`src/rtl/led_mon_pkg.sv`:
```
// led_mon_pkg
// Shared definitions for the LED state monitor: the sweep-direction
// encoding reported on the dir output and default bus/count widths.
package led_mon_pkg;

    // Direction encoding seen on the dir output.
    typedef enum logic [1:0] {
        IDLE = 2'b00,
        FLAT = 2'b01,
        UP   = 2'b10,
        DOWN = 2'b11
    } dir_e;

    localparam int LED_W_DEF = 16;
    localparam int CNT_W_DEF = $clog2(LED_W_DEF + 1);

endpackage : led_mon_pkg

```
`src/rtl/led_state_monitor_thermo_encoder.sv`:
```
// thermo_encoder
// Purely combinational thermometer-to-count encoder.
// Ports:
//   led   : LED_W-bit thermometer input (bits [k-1:0] lit, rest dark)
//   count : number of lit LEDs (only meaningful when legal=1)
//   legal : 1 when led is a thermometer code (all-zero included)
module thermo_encoder #(
    parameter int LED_W = 16,
    parameter int CNT_W = 5
) (
    input  logic [LED_W-1:0] led,
    output logic [CNT_W-1:0] count,
    output logic             legal
);

    logic [LED_W:0] led_ext;
    logic [LED_W:0] led_plus1;

    // A thermometer code is 2^k - 1, so adding one carries through every
    // lit bit and leaves no overlap with the original value.
    assign led_ext   = {1'b0, led};
    assign led_plus1 = led_ext + (LED_W+1)'(1);
    assign legal     = ((led_ext & led_plus1) == '0);

    always_comb begin
        count = '0;
        for (int i = 0; i < LED_W; i++) begin
            count = count + CNT_W'(led[i]);
        end
    end

endmodule : thermo_encoder

```
`src/rtl/led_state_monitor.sv`:
```
// led_state_monitor
// Watches a thermometer-coded LED bus, encodes it back to a lit-LED count,
// tracks sweep direction with a small FSM, counts bound reversals and flags
// illegal patterns and over-size steps.
//
// Handshake: sample_en is a plain strobe with no back-pressure; led_state is
// taken on a rising clk edge only when sample_en=1, and every output reflects
// that sample one cycle later (registered). Pulse outputs are high for one
// cycle per causing sample.
//
// Ports:
//   clk, rst_n    : clock, synchronous active-low reset
//   sample_en     : sample strobe
//   led_state     : LED bus under observation
//   count         : lit-LED count of the last legal sample
//   count_valid   : at least one legal sample taken since reset
//   dir           : FSM state (IDLE/FLAT/UP/DOWN), doubles as state debug
//   bounce_pulse  : one-cycle pulse on an UP<->DOWN reversal
//   bounce_cnt    : saturating reversal count
//   err_pattern   : one-cycle pulse on a non-thermometer sample
//   err_step      : one-cycle pulse on |delta| > MAX_STEP
//
// Build option: LED_MON_STEP_CHECK_EN enables the step-size check; without
// it err_step is constant 0 and MAX_STEP has no effect.
module led_state_monitor
    import led_mon_pkg::*;
#(
    parameter int LED_W    = LED_W_DEF,
    parameter int CNT_W    = CNT_W_DEF,
    parameter int MAX_STEP = 1,
    parameter int BOUNCE_W = 8
) (
    input  logic                clk,
    input  logic                rst_n,
    input  logic                sample_en,
    input  logic [LED_W-1:0]    led_state,
    output logic [CNT_W-1:0]    count,
    output logic                count_valid,
    output logic [1:0]          dir,
    output logic                bounce_pulse,
    output logic [BOUNCE_W-1:0] bounce_cnt,
    output logic                err_pattern,
    output logic                err_step
);

    logic [CNT_W-1:0] enc_count;
    logic             enc_legal;

    thermo_encoder #(
        .LED_W (LED_W),
        .CNT_W (CNT_W)
    ) u_enc (
        .led   (led_state),
        .count (enc_count),
        .legal (enc_legal)
    );

    dir_e                state_q, state_d;
    logic [CNT_W-1:0]    count_q, count_d;
    logic                count_valid_q, count_valid_d;
    logic                bounce_pulse_q, bounce_pulse_d;
    logic [BOUNCE_W-1:0] bounce_cnt_q, bounce_cnt_d;
    logic                err_pattern_q, err_pattern_d;
    logic                err_step_q, err_step_d;

    // One extra bit so 0..LED_W differences never overflow.
    logic signed [CNT_W:0] delta;
    logic                  step_big;

    assign delta = $signed({1'b0, enc_count}) - $signed({1'b0, count_q});

`ifdef LED_MON_STEP_CHECK_EN
    logic [CNT_W:0] delta_mag;
    assign delta_mag = delta[CNT_W] ? CNT_W'(0) - delta : delta;
    assign step_big  = (delta_mag > (CNT_W+1)'(MAX_STEP));
`else
    // Constant 0; the comparison against MAX_STEP folds away at elaboration.
    assign step_big = 1'b0 & (MAX_STEP < 0);
`endif

    always_comb begin
        state_d        = state_q;
        count_d        = count_q;
        count_valid_d  = count_valid_q;
        bounce_cnt_d   = bounce_cnt_q;
        bounce_pulse_d = 1'b0;
        err_pattern_d  = 1'b0;
        err_step_d     = 1'b0;

        if (sample_en) begin
            if (!enc_legal) begin
                // Illegal samples leave all tracking state untouched.
                err_pattern_d = 1'b1;
            end else if (state_q == IDLE) begin
                count_d       = enc_count;
                count_valid_d = 1'b1;
                state_d       = FLAT;
            end else begin
                count_d    = enc_count;
                err_step_d = step_big;
                if (delta > 0) begin
                    state_d = UP;
                end else if (delta < 0) begin
                    state_d = DOWN;
                end
                if ((state_q == UP && state_d == DOWN) ||
                    (state_q == DOWN && state_d == UP)) begin
                    bounce_pulse_d = 1'b1;
                    if (bounce_cnt_q != '1) begin
                        bounce_cnt_d = bounce_cnt_q + BOUNCE_W'(1);
                    end
                end
            end
        end
    end

    always_ff @(posedge clk) begin
        if (!rst_n) begin
            state_q        <= IDLE;
            count_q        <= '0;
            count_valid_q  <= 1'b0;
            bounce_pulse_q <= 1'b0;
            bounce_cnt_q   <= '0;
            err_pattern_q  <= 1'b0;
            err_step_q     <= 1'b0;
        end else begin
            state_q        <= state_d;
            count_q        <= count_d;
            count_valid_q  <= count_valid_d;
            bounce_pulse_q <= bounce_pulse_d;
            bounce_cnt_q   <= bounce_cnt_d;
            err_pattern_q  <= err_pattern_d;
            err_step_q     <= err_step_d;
        end
    end

    assign count        = count_q;
    assign count_valid  = count_valid_q;
    assign dir          = state_q;
    assign bounce_pulse = bounce_pulse_q;
    assign bounce_cnt   = bounce_cnt_q;
    assign err_pattern  = err_pattern_q;
    assign err_step     = err_step_q;

endmodule : led_state_monitor

```
`config.mk`:
```
export PLATFORM = ihp-sg13g2
export DESIGN_NAME = led_state_monitor
export DESIGN_NICKNAME = d
export VERILOG_FILES = /design/src/rtl/led_mon_pkg.sv /design/src/rtl/led_state_monitor_thermo_encoder.sv /design/src/rtl/led_state_monitor.sv
export SDC_FILE = /design/constraint.sdc
export NUM_CORES = 1
export LEC_CHECK = 0
export BUFFER_PORTS_ARGS = -buffer_cell sg13g2_buf_2
export CORE_UTILIZATION = 50
export CTS_BUF_LIST = sg13g2_buf_2 sg13g2_buf_4 sg13g2_buf_8
export CTS_CLUSTER_DIAMETER = 80
export DETAILED_ROUTE_END_ITERATION = 10
export PLACE_DENSITY = 0.83
export SKIP_LAST_GASP = 1
export SLEW_MARGIN = 15
export SYNTH_ARGS = -nofsm -noshare
export SYNTH_HDL_FRONTEND = slang
export SYNTH_SLANG_ARGS = --single-unit
```
`constraint.sdc`:
```
create_clock -name clk -period 4.5 [get_ports clk]
set_input_delay 0.675 -clock clk [delete_from_list [all_inputs] [get_ports clk]]
set_output_delay 0.675 -clock clk [all_outputs]
set_load 0.05 [all_outputs]
```
==> results list, run 1 <==
- Status: completed
- At the end of the flow, the number of nets in the layout was 353.
* Critical Path Source Type: input port
* Count of standard-cell rows: 21
* Proportion of layout cells with a drive suffix above 1: 15.3%
* Post-Synthesis Cell Area: 3450 um2
* Maximum clock insertion buffer count: 2
- Hold Path Stages: 2
* CP max-delay cell: sg13g2_a221oi_1
- RSZ-0062 raised after global routing: no
* Initial DRC count: between 100 and 150
* Core area: 6550 um2
- For this design, the CTS-stage hold fixing added 0 buffers.
- The H-tree was split into 2 levels.
- Tap cells: 0
* Worst-Skew Late Latency: approximately 0.19 ns
- Critical Path Sink Type: flip-flop
* Overall global routing resource usage: 6.69%
* Remaining antenna violation count after routing: 0
- Worst Reg2Reg Path Length in Cells: 10
- The via count of the first global-routing pass was roughly 1.9k.
- TritonCTS clock tree: built
* Total setup violations reported at the end of the flow: 0
- Max incr delay on CP: 0.43 ns
- Highest fanout seen on the critical path: 8
* Setup skew after layout: 0.00613 ns
* Vias: 1981
- Worst Hold Endpoint: bounce_cnt[7]
* Top-level port count: 38
- Pre-antenna DRT Iters: 4
- The repair_antennas step left the layout with diodes totalling 0.
* Die Width: 118 um
* Critical Path AT: ~3.5 ns
- Most instantiated cells after synthesis: sg13g2_o21ai_1, sg13g2_nand2_1, sg13g2_and2_1, sg13g2_nor2_1, sg13g2_xnor2_1
- Setup slack on the critical path of the routed design comes to 1.05 ns.
- In this run the critical register-to-register path is launched from count[0].
- Using the TritonRoute via totals, the vias-per-cell ratio works out to 5.93.
* TritonCTS sink count: 18
* Number of maximum-capacitance constraint violations: 0
- Vertical die dimension: ~120 um
- At the end of routability-driven placement, the weighted congestion stood at approximately 0.50.
- Yosys attributes the largest share of cell area to sg13g2_dfrbpq_1, sg13g2_xnor2_1, sg13g2_o21ai_1, sg13g2_and2_1, sg13g2_nand2_1.
- Number of standard cells in the layout, taps in and fillers out: 334
* Top_reg_cell synth: sg13g2_dfrbpq_1
- The max-fanout violation count came to 0.
- Number of instances in the synthesized netlist: 275
- The number of failing hold endpoints at the final stage came to 0.
* Initial antenna violation count: 0
- Effective utilization at floorplan: 52.7%
- Power per cell area: 138 nW/um2
- The critical path is of the in -> reg type.
- FILL cells: 383
* Clock buffers created by TritonCTS: 5
- The total overflow left after global routing is 0.
- In this run the most critical hold path is launched from bounce_cnt[7].
* Root buf cell: sg13g2_buf_4
* Biggest area consumer among synthesized cells: sg13g2_dfrbpq_1
* Final period utilization: 76.7%
* Post-Route Utilization: 60.7%
- Sum of net half-perimeters after detailed placement: 5.50 mm
* Number of register bits inferred by synthesis: 18
- Worst VDD drop: 1.34 mV
- For this run, the top clock speed supported by timing is 290 MHz.
- Count of warnings emitted by yosys: 1
- The worst path needs 3.45 ns of the cycle, external delays included.
- Area share of the leading cell type in the synthesized netlist: 25.5%
* Post-layout total power: 550 uW
- The first global-routing pass estimated 11.0 mm of wire.
* Leading cell type by number of instances after synthesis: sg13g2_o21ai_1
- Sequential cells were found to cover 25.5% of the synthesized design area.
* Multi-input gate area in the final layout: 2390 um2
* Number of buffers inserted by port buffering: 36
* Cell total after placement: 327
- Pre-CTS setup slack: 0.896 ns
* Post-synth cell types: 34
- Slew of the pin with the lowest slew margin: 0.505 ns
- The area growth from synthesis to layout is 15.1%.
* Register clock-pin slew on the reported worst setup and hold paths: about 0.04 ns
- The critical path goes through buf_2, xor2_1, xnor2_1, xnor2_1, xnor2_1, o21ai_1, nand2_1, and2_1, a221oi_1, nand2_2, o21ai_1, nor4_2, nor3_2, nand4_1, mux2_1.
- The kind of cell with the highest combined delay along the critical path is simple AND/OR/NAND/NOR gates.
* Detailed Route WL: ~6.6 mm
- Post-detailed-route DRC marker count: 0
- Type of the tightest min-delay check: reg -> reg
* Most frequent CP cell: sg13g2_xnor2_1
- Maximum number of pins on one net before global-route repair: 9
- Register-to-register setup slack: 2.83 ns
* Final routed wire length divided by cell count: 19.7 um
* Static Leak: 0.175 uW
* Resize count post-CTS: 0
* Average footprint of a synthesized cell: around 13 um2
- Measured against its own limit, the worst slew margin works out to 79.8%.
- Critical register-to-register path endpoint: bounce_cnt[3]
* Data required time of the critical path: 4.57 ns
* Final Max Slew Viols: 0
- After clock tree synthesis, the setup repair step added 0 buffers.
- Area enclosed by the die boundary: 14000 um2
- Setup TNS Final: 0 ns
- Together, buffers and inverters on the worst path number 1.
- Combined flip-flop and latch cell area: 882 um2
==> cell usage in the layout, fill, tap and decap left out, types with 6 or more instances in the layout <==
master,instances
sg13g2_inv_1,19
sg13g2_nand4_1,6
sg13g2_dfrbpq_1,18
sg13g2_and3_1,6
sg13g2_nand2_1,24
sg13g2_nor2_1,21
sg13g2_buf_2,36
sg13g2_tiehi,18
sg13g2_a22oi_1,8
sg13g2_nand3_1,11
sg13g2_o21ai_1,31
sg13g2_mux2_1,8
sg13g2_and2_1,21
sg13g2_nor3_1,10
sg13g2_buf_1,9
sg13g2_xor2_1,6
sg13g2_a21o_1,6
sg13g2_xnor2_1,21
sg13g2_a21oi_1,18
==> registers in the layout (all words and copies together) (netlist names) <==
name / flops
count: 5
count_valid: 1
bounce_pulse: 1
err_pattern: 1
bounce_cnt: 8
dir: 2
==> layer usage <==
layer   up-vias  wire length [um]  share of wire [%]  track usage, %
Metal5        -                 0                  0               0
Metal3       51              2830                 43            9.96
Metal2      859              3550                 54            17.8
Metal4        0               186                2.8               0
Metal1     1071                 -                  -               -
==> worst max-delay path by stage <==
stage,from,to,slack [ns],cells after the start
floorplan,led_state[2],bounce_cnt[3],1.56,16
global placement,led_state[2],bounce_cnt[3],1.09,15
detailed placement,led_state[2],bounce_cnt[3],0.90,15
CTS,led_state[2],bounce_cnt[3],1.10,15
global route,led_state[2],bounce_cnt[3],0.69,15
finish,led_state[2],bounce_cnt[3],1.05,15
==> through the flow <==
stage / hold slack [ns] / cell area (um2)
2_1_floorplan: 0.426 / 3580
3_3_place_gp: 0.298 / 3890
3_5_place_dp: 0.299 / 3890
4_1_cts: 0.314 / 3980
5_1_grt: 0.350 / 3980
6_report: 0.313 / 3980
==> cells by family (layout without fill, tap and decap cells) <==
kind of cell / after synthesis / count (layout) / share of synthesized area, %
compound gates: 66 / 66 / 18.8
xor+xnor: 27 / 27 / 11.3
buf+inv: 27 / 69 / 4.94
flops: 18 / 18 / 25.5
mux: 8 / 8 / 4.20
other cells: 2 / 19 / 0.420
simple gates: 127 / 127 / 34.7
==> worst reg2reg max path: stages, from the launching register on <==
cell	delay [ns]
sg13g2_dfrbpq_1	0.21
sg13g2_inv_1	0.09
sg13g2_nor2_1	0.15
sg13g2_a22oi_1	0.10
sg13g2_nor2_1	0.15
sg13g2_a21oi_1	0.10
sg13g2_o21ai_1	0.15
sg13g2_or2_1	0.13
sg13g2_buf_1	0.16
sg13g2_nand4_1	0.16
sg13g2_mux2_1	0.16
==> area by class of cell <==
type / instances / share of cell area (%)
inverters: 17 / 2.33
repair buffers: 45 / 9.86
clock buffers: 5 / 1.83
flip-flops and latches: 18 / 22.2
clock inverters: 2 / 0.274
multi-input cells: 228 / 60.1
tie cells: 19 / 3.47
==> where the power goes <==
part           switching, uW  total [uW]  internal, uW
clock network           37.9        80.2          42.1
registers              0.175         217           217
logic                    153         253           100
Power figures use the tool's default switching activity.
==> inputs of run 2 (changes only) <==
clock period = 3.2 ns   (was 4.5 ns; I/O delays follow)
==> results list, run 2 (same netlist as run 1, synthesis figures left out) <==
- Most frequent CP cell: sg13g2_buf_1
- Number of antenna diodes: 0
- 38 I/O pins were placed.
* Buf/Inv on CP: 6
* Worst VDD drop: approximately 2.4 mV
- Clock buffers created by TritonCTS: 5
* Area of all placed cells without fillers: 4030 um2
* Max incr delay on CP: 0.24 ns
- Routed length on Metal4: 185 um
* Count of standard-cell rows: 21
- Across the run, the number of max-cap violations was 0.
* Core area: 6550 um2
- Using the TritonRoute via totals, the vias-per-cell ratio works out to between 5 and 6.
- Post-detailed-route DRC marker count: 0
- Vertical die dimension: 118 um
- The worst hold path begins at bounce_cnt[7].
* Pins over their fanout limit: 0
- Among cell families on the critical path, the largest total delay comes from simple AND/OR/NAND/NOR gates.
- CP max-delay cell: sg13g2_xnor2_1
- Root buf cell: sg13g2_buf_4
- Proportion of layout cells with a drive suffix above 1: ~15%
- The worst hold path was traced through 2 stages.
- Worst Reg2Reg Path Length in Cells: 10
* Register clock-pin slew on the reported worst setup and hold paths: 0.04 ns
* Cell total after placement: 332
* Via count of the first global-routing pass: 2035
- Measured against its own limit, the worst slew margin works out to between 80% and 90%.
- Final hold viol count: 0
* Sum of net half-perimeters after detailed placement: 5.55 mm
- The worst path uses 91.6% of the clock period.
- Summed over all failing endpoints, the final setup total negative slack is 0 ns.
* Quantity of hold-fixing buffers added after cts: 0
- Highest fanout seen on the critical path: 8
- After layout, the minimum clock period comes to 2.93 ns.
* Leading cell types in the layout, fill and taps excluded: sg13g2_buf_2, sg13g2_o21ai_1, sg13g2_nand2_1
- For this design the ratio of total power to cell area is 195 nW/um2.
* Number of buffers inserted by port buffering: 36
- The number of setup buffers added after CTS is 0.
* Effective utilization at floorplan: between 50% and 60%
* Final routed wire length divided by cell count: 19.3 um
- Routability congestion estimate: ~0.50
- The first detailed-routing pass took 4 iterations.
- Final Max Slew Viols: 0
- Tap cells: 0
- The area growth from synthesis to layout is 16.6%.
- GRT overflow: 0
* H-Tree Level Count: 2
* Number of standard cells in the layout, taps in and fillers out: 341
* Critical Path Source: led_state[2]
- Maximum number of pins on one net before global-route repair: 9
- The die is 118 um wide.
- RSZ-0062 raised after global routing: no
- Category of the most critical setup path: in -> reg
- Slew of the pin with the lowest slew margin: 0.288 ns
* Initial antenna violation count: 0
- The worst hold path belongs to the class reg -> reg.
* Critical Path AT: 2.99 ns
- Critical Path Source Type: input port
* Overall global routing resource usage: approximately 6.8%
- The critical path runs through a total of 20 cells.
- Static timing analysis puts the maximum clock frequency at between 300 and 400 MHz.
* TritonCTS sink count: 18
- Once the clock tree was built, the resizer swapped 0 gates to a different size.
- In the detailed route, the total length drawn on Metal3 is about 2.8 mm.
- In the final routing, the length of wire on Metal2 measures 3.60 mm.
- Detailed Route WL: between 6 and 7 mm
* Worst-Skew Late Latency: 0.18 ns
* Vias: 1952
- Setup violations remaining at the end of the flow were counted as 0.
- Beginning of the worst register-to-register path: count[0]
- Setup skew after layout: approximately 0.0032 ns
- For this run, the post-layout net count is 360.
- Post-Route Utilization: approximately 61%
* Post-layout total power: approximately 780 uW
* Area enclosed by the die boundary: 14000 um2
- Leading cell type in the layout, fill and taps excluded: sg13g2_buf_2
- The register with the most flip-flops in the layout has 8 of them.
- Data required time of the critical path: between 3 and 4 ns
- Placement-stage cell area: 3930 um2
- The count of nets left with antenna violations once routing finished came out at 0.
- The first global-routing pass estimated 11.3 mm of wire.
- The flow ran to the end, and the final reports show no timing, DRC or antenna violations.
- Initial DRC count: slightly above 80
* Series of cell instances along the critical path: buf_2, xor2_1, xnor2_1, buf_1, nor2_1, nor2_2, xnor2_1, buf_1, nand3_1, o21ai_1, a221oi_1, buf_2, nand2_2, buf_1, a21oi_1, nor4_2, or2_1, buf_1, nand4_1, a21oi_1
- STA classifies the critical path endpoint as a flip-flop.
- TritonCTS built the clock tree.
* Maximum clock insertion buffer count: 2
- Static Leak: 0.170 uW
-- run 2: changes by cell type in the layout (fill, tap and decap cells not counted) --
cell,delta
sg13g2_buf_1,+6
sg13g2_buf_2,+1
-- run 2: per-layer routing --
layer / global-route usage (%) / up-vias / part of all wire [%]
Metal3: 10.4 / 35 / 43
Metal4: 0.547 / 0 / 2.8
Metal5: 0 / - / 0
Metal2: 17.1 / 831 / 55
Metal1: - / 1086 / -
-- run 2: path summary, 6_finish.rpt --
path / end / slack [ns]
worst max-delay path: bounce_cnt[7] / 0.27
worst min-delay path: bounce_cnt[7] / 0.33
worst max register to register: bounce_cnt[7] / 1.60
worst min register to register: bounce_cnt[7] / 0.33
-- run 2: tightest hold or removal path, stage by stage, from the launching register on --
cell and delay, ns:
sg13g2_dfrbpq_1 0.20, sg13g2_inv_1 0.04, sg13g2_a21oi_1 0.05
-- run 2: metrics by stage --
step | setup WS, ns | hold WS, ns
6_report | 0.270 | 0.329
3_5_place_dp | 0.0602 | 0.320
3_3_place_gp | 0.182 | 0.297
4_1_cts | 0.243 | 0.332
2_1_floorplan | 0.450 | 0.426
5_1_grt | 0.0240 | 0.353
-- run 2: final cells by class --
type                    count  area (um2)
multi-input cells         228        2390
clock inverters             2        10.9
clock buffers               5        72.6
flip-flops and latches     18         882
tie cells                  19         138
fillers                   391        2530
inverters                  17        92.5
repair buffers             52         445
-- run 2: where the power goes --
| group | switching [uW] | internal (uW) |
|---|---|---|
| clock | 50.0 | 59.2 |
| combinational | 218 | 152 |
| sequential | 0.252 | 305 |
==> inputs of run 3 (changes only) <==
CORE_ASPECT_RATIO = 0.7   (was not set)
CORE_UTILIZATION = 30   (was 50)
PLACE_DENSITY = 0.56   (was 0.83)
==> results list, run 3 (same netlist as run 1, synthesis figures left out) <==
- Setup violations remaining at the end of the flow were counted as 0.
* Series of cell instances along the critical path: buf_2, xor2_1, xnor2_1, xnor2_1, a22oi_1, a22oi_1, xor2_1, o21ai_1, nand3_1, nand2_2, buf_1, a21oi_1, nor4_2, or2_1, nand4_1, mux2_1
- In the final layout, the multi-input gates occupy between 2000 and 2500 um2.
- The floorplan step defined a core boundary enclosing 11100 um2.
- Pre-antenna DRT Iters: 4
- Fmax achieved: 343 MHz
- After the last flow step, the layout net total stands at 365.
* Pins over their fanout limit: 0
* Pre-CTS setup slack: 0.0365 ns
- Tap cells: 0
* Number of antenna diodes: 0
- The number of failing hold endpoints at the final stage came to 0.
- Worst-Skew Late Latency: around 0.19 ns
* Static Leak: 0.449 uW
* Quantity of hold-fixing buffers added after cts: 0
* Worst VDD drop: 2.61 mV
- Registers take a little under 900 um2.
* Sum of net half-perimeters after detailed placement: 6.13 mm
* Maximum number of pins on one net before global-route repair: 9
* Final critical-path setup slack: 0.289 ns
- Setup repair after global routing left no endpoint under its margin.
* TritonCTS clock tree: built
- In this run the power density over the cells is 196 nW/um2.
- After floorplanning, the core was divided into 23 placement rows.
- Flip-flop count of the largest register, all copies and words added: 8
* Register clock-pin slew on the reported worst setup and hold paths: 0.04 ns
- Leading cell types in the layout, fill and taps excluded: sg13g2_buf_2, sg13g2_o21ai_1, sg13g2_nand2_1
- STA puts the critical path data required time at 3.27 ns.
- Status: completed
- Leading cell type in the layout, fill and taps excluded: sg13g2_buf_2
* Setup skew after layout: 0.00213 ns
* Root buf cell: sg13g2_buf_4
* Top-level port count: 38
- GRT overflow: 0
- The H-tree was split into 2 levels.
- In this run, CTS created clock tree buffers numbering 5.
- FILL cells: 758
* Highest fanout seen on the critical path: 8
- During placement, the flow inserted port buffers numbering 36.
- Vias: 2002
* Critical Path Sink Type: flip-flop
* Proportion of layout cells with a drive suffix above 1: 14.7%
- The worst hold path belongs to the class reg -> reg.
- Maximum clock insertion buffer count: 2
- Using the TritonRoute via totals, the vias-per-cell ratio works out to 5.79.
* Die Width: 163 um
- The number of antenna violations at the first check in global routing is 0.
- Final routed wire length divided by cell count: 21.2 um
- Post-detailed-route DRC marker count: 0
* Final Max Slew Viols: 0
- Once detail routing completed, the nets flagged for antenna violations numbered 0.
* Critical Path Source: led_state[2]
- The largest individual stage delay along the critical path comes from the cell sg13g2_xnor2_1.
- Area enclosed by the die boundary: 20400 um2
- Summed over all layers, the routed wires come to 7.33 mm.
- Initial DRC count: 93
* Category of the most critical setup path: in -> reg
- Vertical die dimension: 125 um
* Post-Route Utilization: 36.6%
- The clock period could shrink to ~2.9 ns.
- Overall power consumption after layout is estimated at 798 uW.
- Worst relative slew slack: 85.0%
* Effective utilization at floorplan: a little under a third
- TritonCTS sink count: 18
- From synthesis to final layout, the design area changed by 17.6%.
- Area of all placed cells without fillers: 4060 um2
- STA classifies the critical path startpoint as an input port.
- Startpoint of the most critical hold path: bounce_cnt[7]
- The number of gates resized after CTS was 0.
- The tool flagged a number of max-cap violations equal to 0.
- Final period utilization: roughly nine tenths
- For the final routed database, the setup TNS stands at 0 ns.
- At the pin with the least slew margin, the transition time is 0.375 ns.
- Via count of the first global-routing pass: 2098
- Beginning of the worst register-to-register path: count[0]
* First-pass GRT wire length: 12.2 mm
- Overall global routing resource usage: under 10%
- STA puts the critical path data arrival time at 2.98 ns.
- Routability congestion estimate: 0.462
- For this run, the slowest stage of the critical path takes 0.22 ns.
- Placement-stage cell area: between 3000 and 4000 um2
run 3: changes by cell type in the layout (fill, tap and decap cells not counted):
cell and delta:
sg13g2_buf_1 +6, sg13g2_buf_2 -1
run 3: power breakdown:
group | total [uW] | internal, uW | switching [uW]
logic | 379 | 152 | 227
clock network | 114 | 59.3 | 54.6
registers | 305 | 305 | 0.218
run 3: worst paths after layout:
| path | endpoint | slack [ns] | cells past startpoint |
|---|---|---|---|
| max | bounce_cnt[3] | 0.29 | 16 |
| min | bounce_cnt[7] | 0.31 | 2 |
| max reg2reg | bounce_cnt[3] | 1.59 | 9 |
| min reg2reg | bounce_cnt[7] | 0.31 | 2 |
run 3: per-layer routing:
| metal | part of all wire [%] | track usage (%) | wire length (um) |
|---|---|---|---|
| Metal5 | 0 | 0 | 0 |
| Metal3 | 48 | 9.05 | 3520 |
| Metal4 | 0.45 | 0 | 33 |
| Metal2 | 51 | 11.2 | 3770 |
run 3: worst max-delay path: cells and delay by family:
family | cells | cell delay, ns
AND/OR/NAND/NOR | 5 | 0.75
XOR/XNOR | 4 | 0.70
multiplexers | 1 | 0.17
buffers and inverters | 2 | 0.23
AO/OA/AOI/OAI | 4 | 0.64
run 3: area by class of cell:
type,count,share of cell area [%]
Multi-Input combinational cell,228,58.8
Clock inverter,2,0.268
Sequential cell,18,21.7
Clock buffer,5,1.79
Timing Repair Buffer,57,11.8
Tie cell,19,3.39
Inverter,17,2.28
run 3: metrics by stage:
stage	hold slack (ns)	instances
after floorplan	0.426	292
after global placement	0.303	336
after detailed placement	0.299	336
after CTS	0.312	343
after global routing	0.342	346
final	0.306	346
run 3: repair_timing:
action / in CTS / in global routing
setup buffers: 0 / 3
endpoints found under the hold margin: 0 / 0
endpoints found under the setup margin: 0 / 3
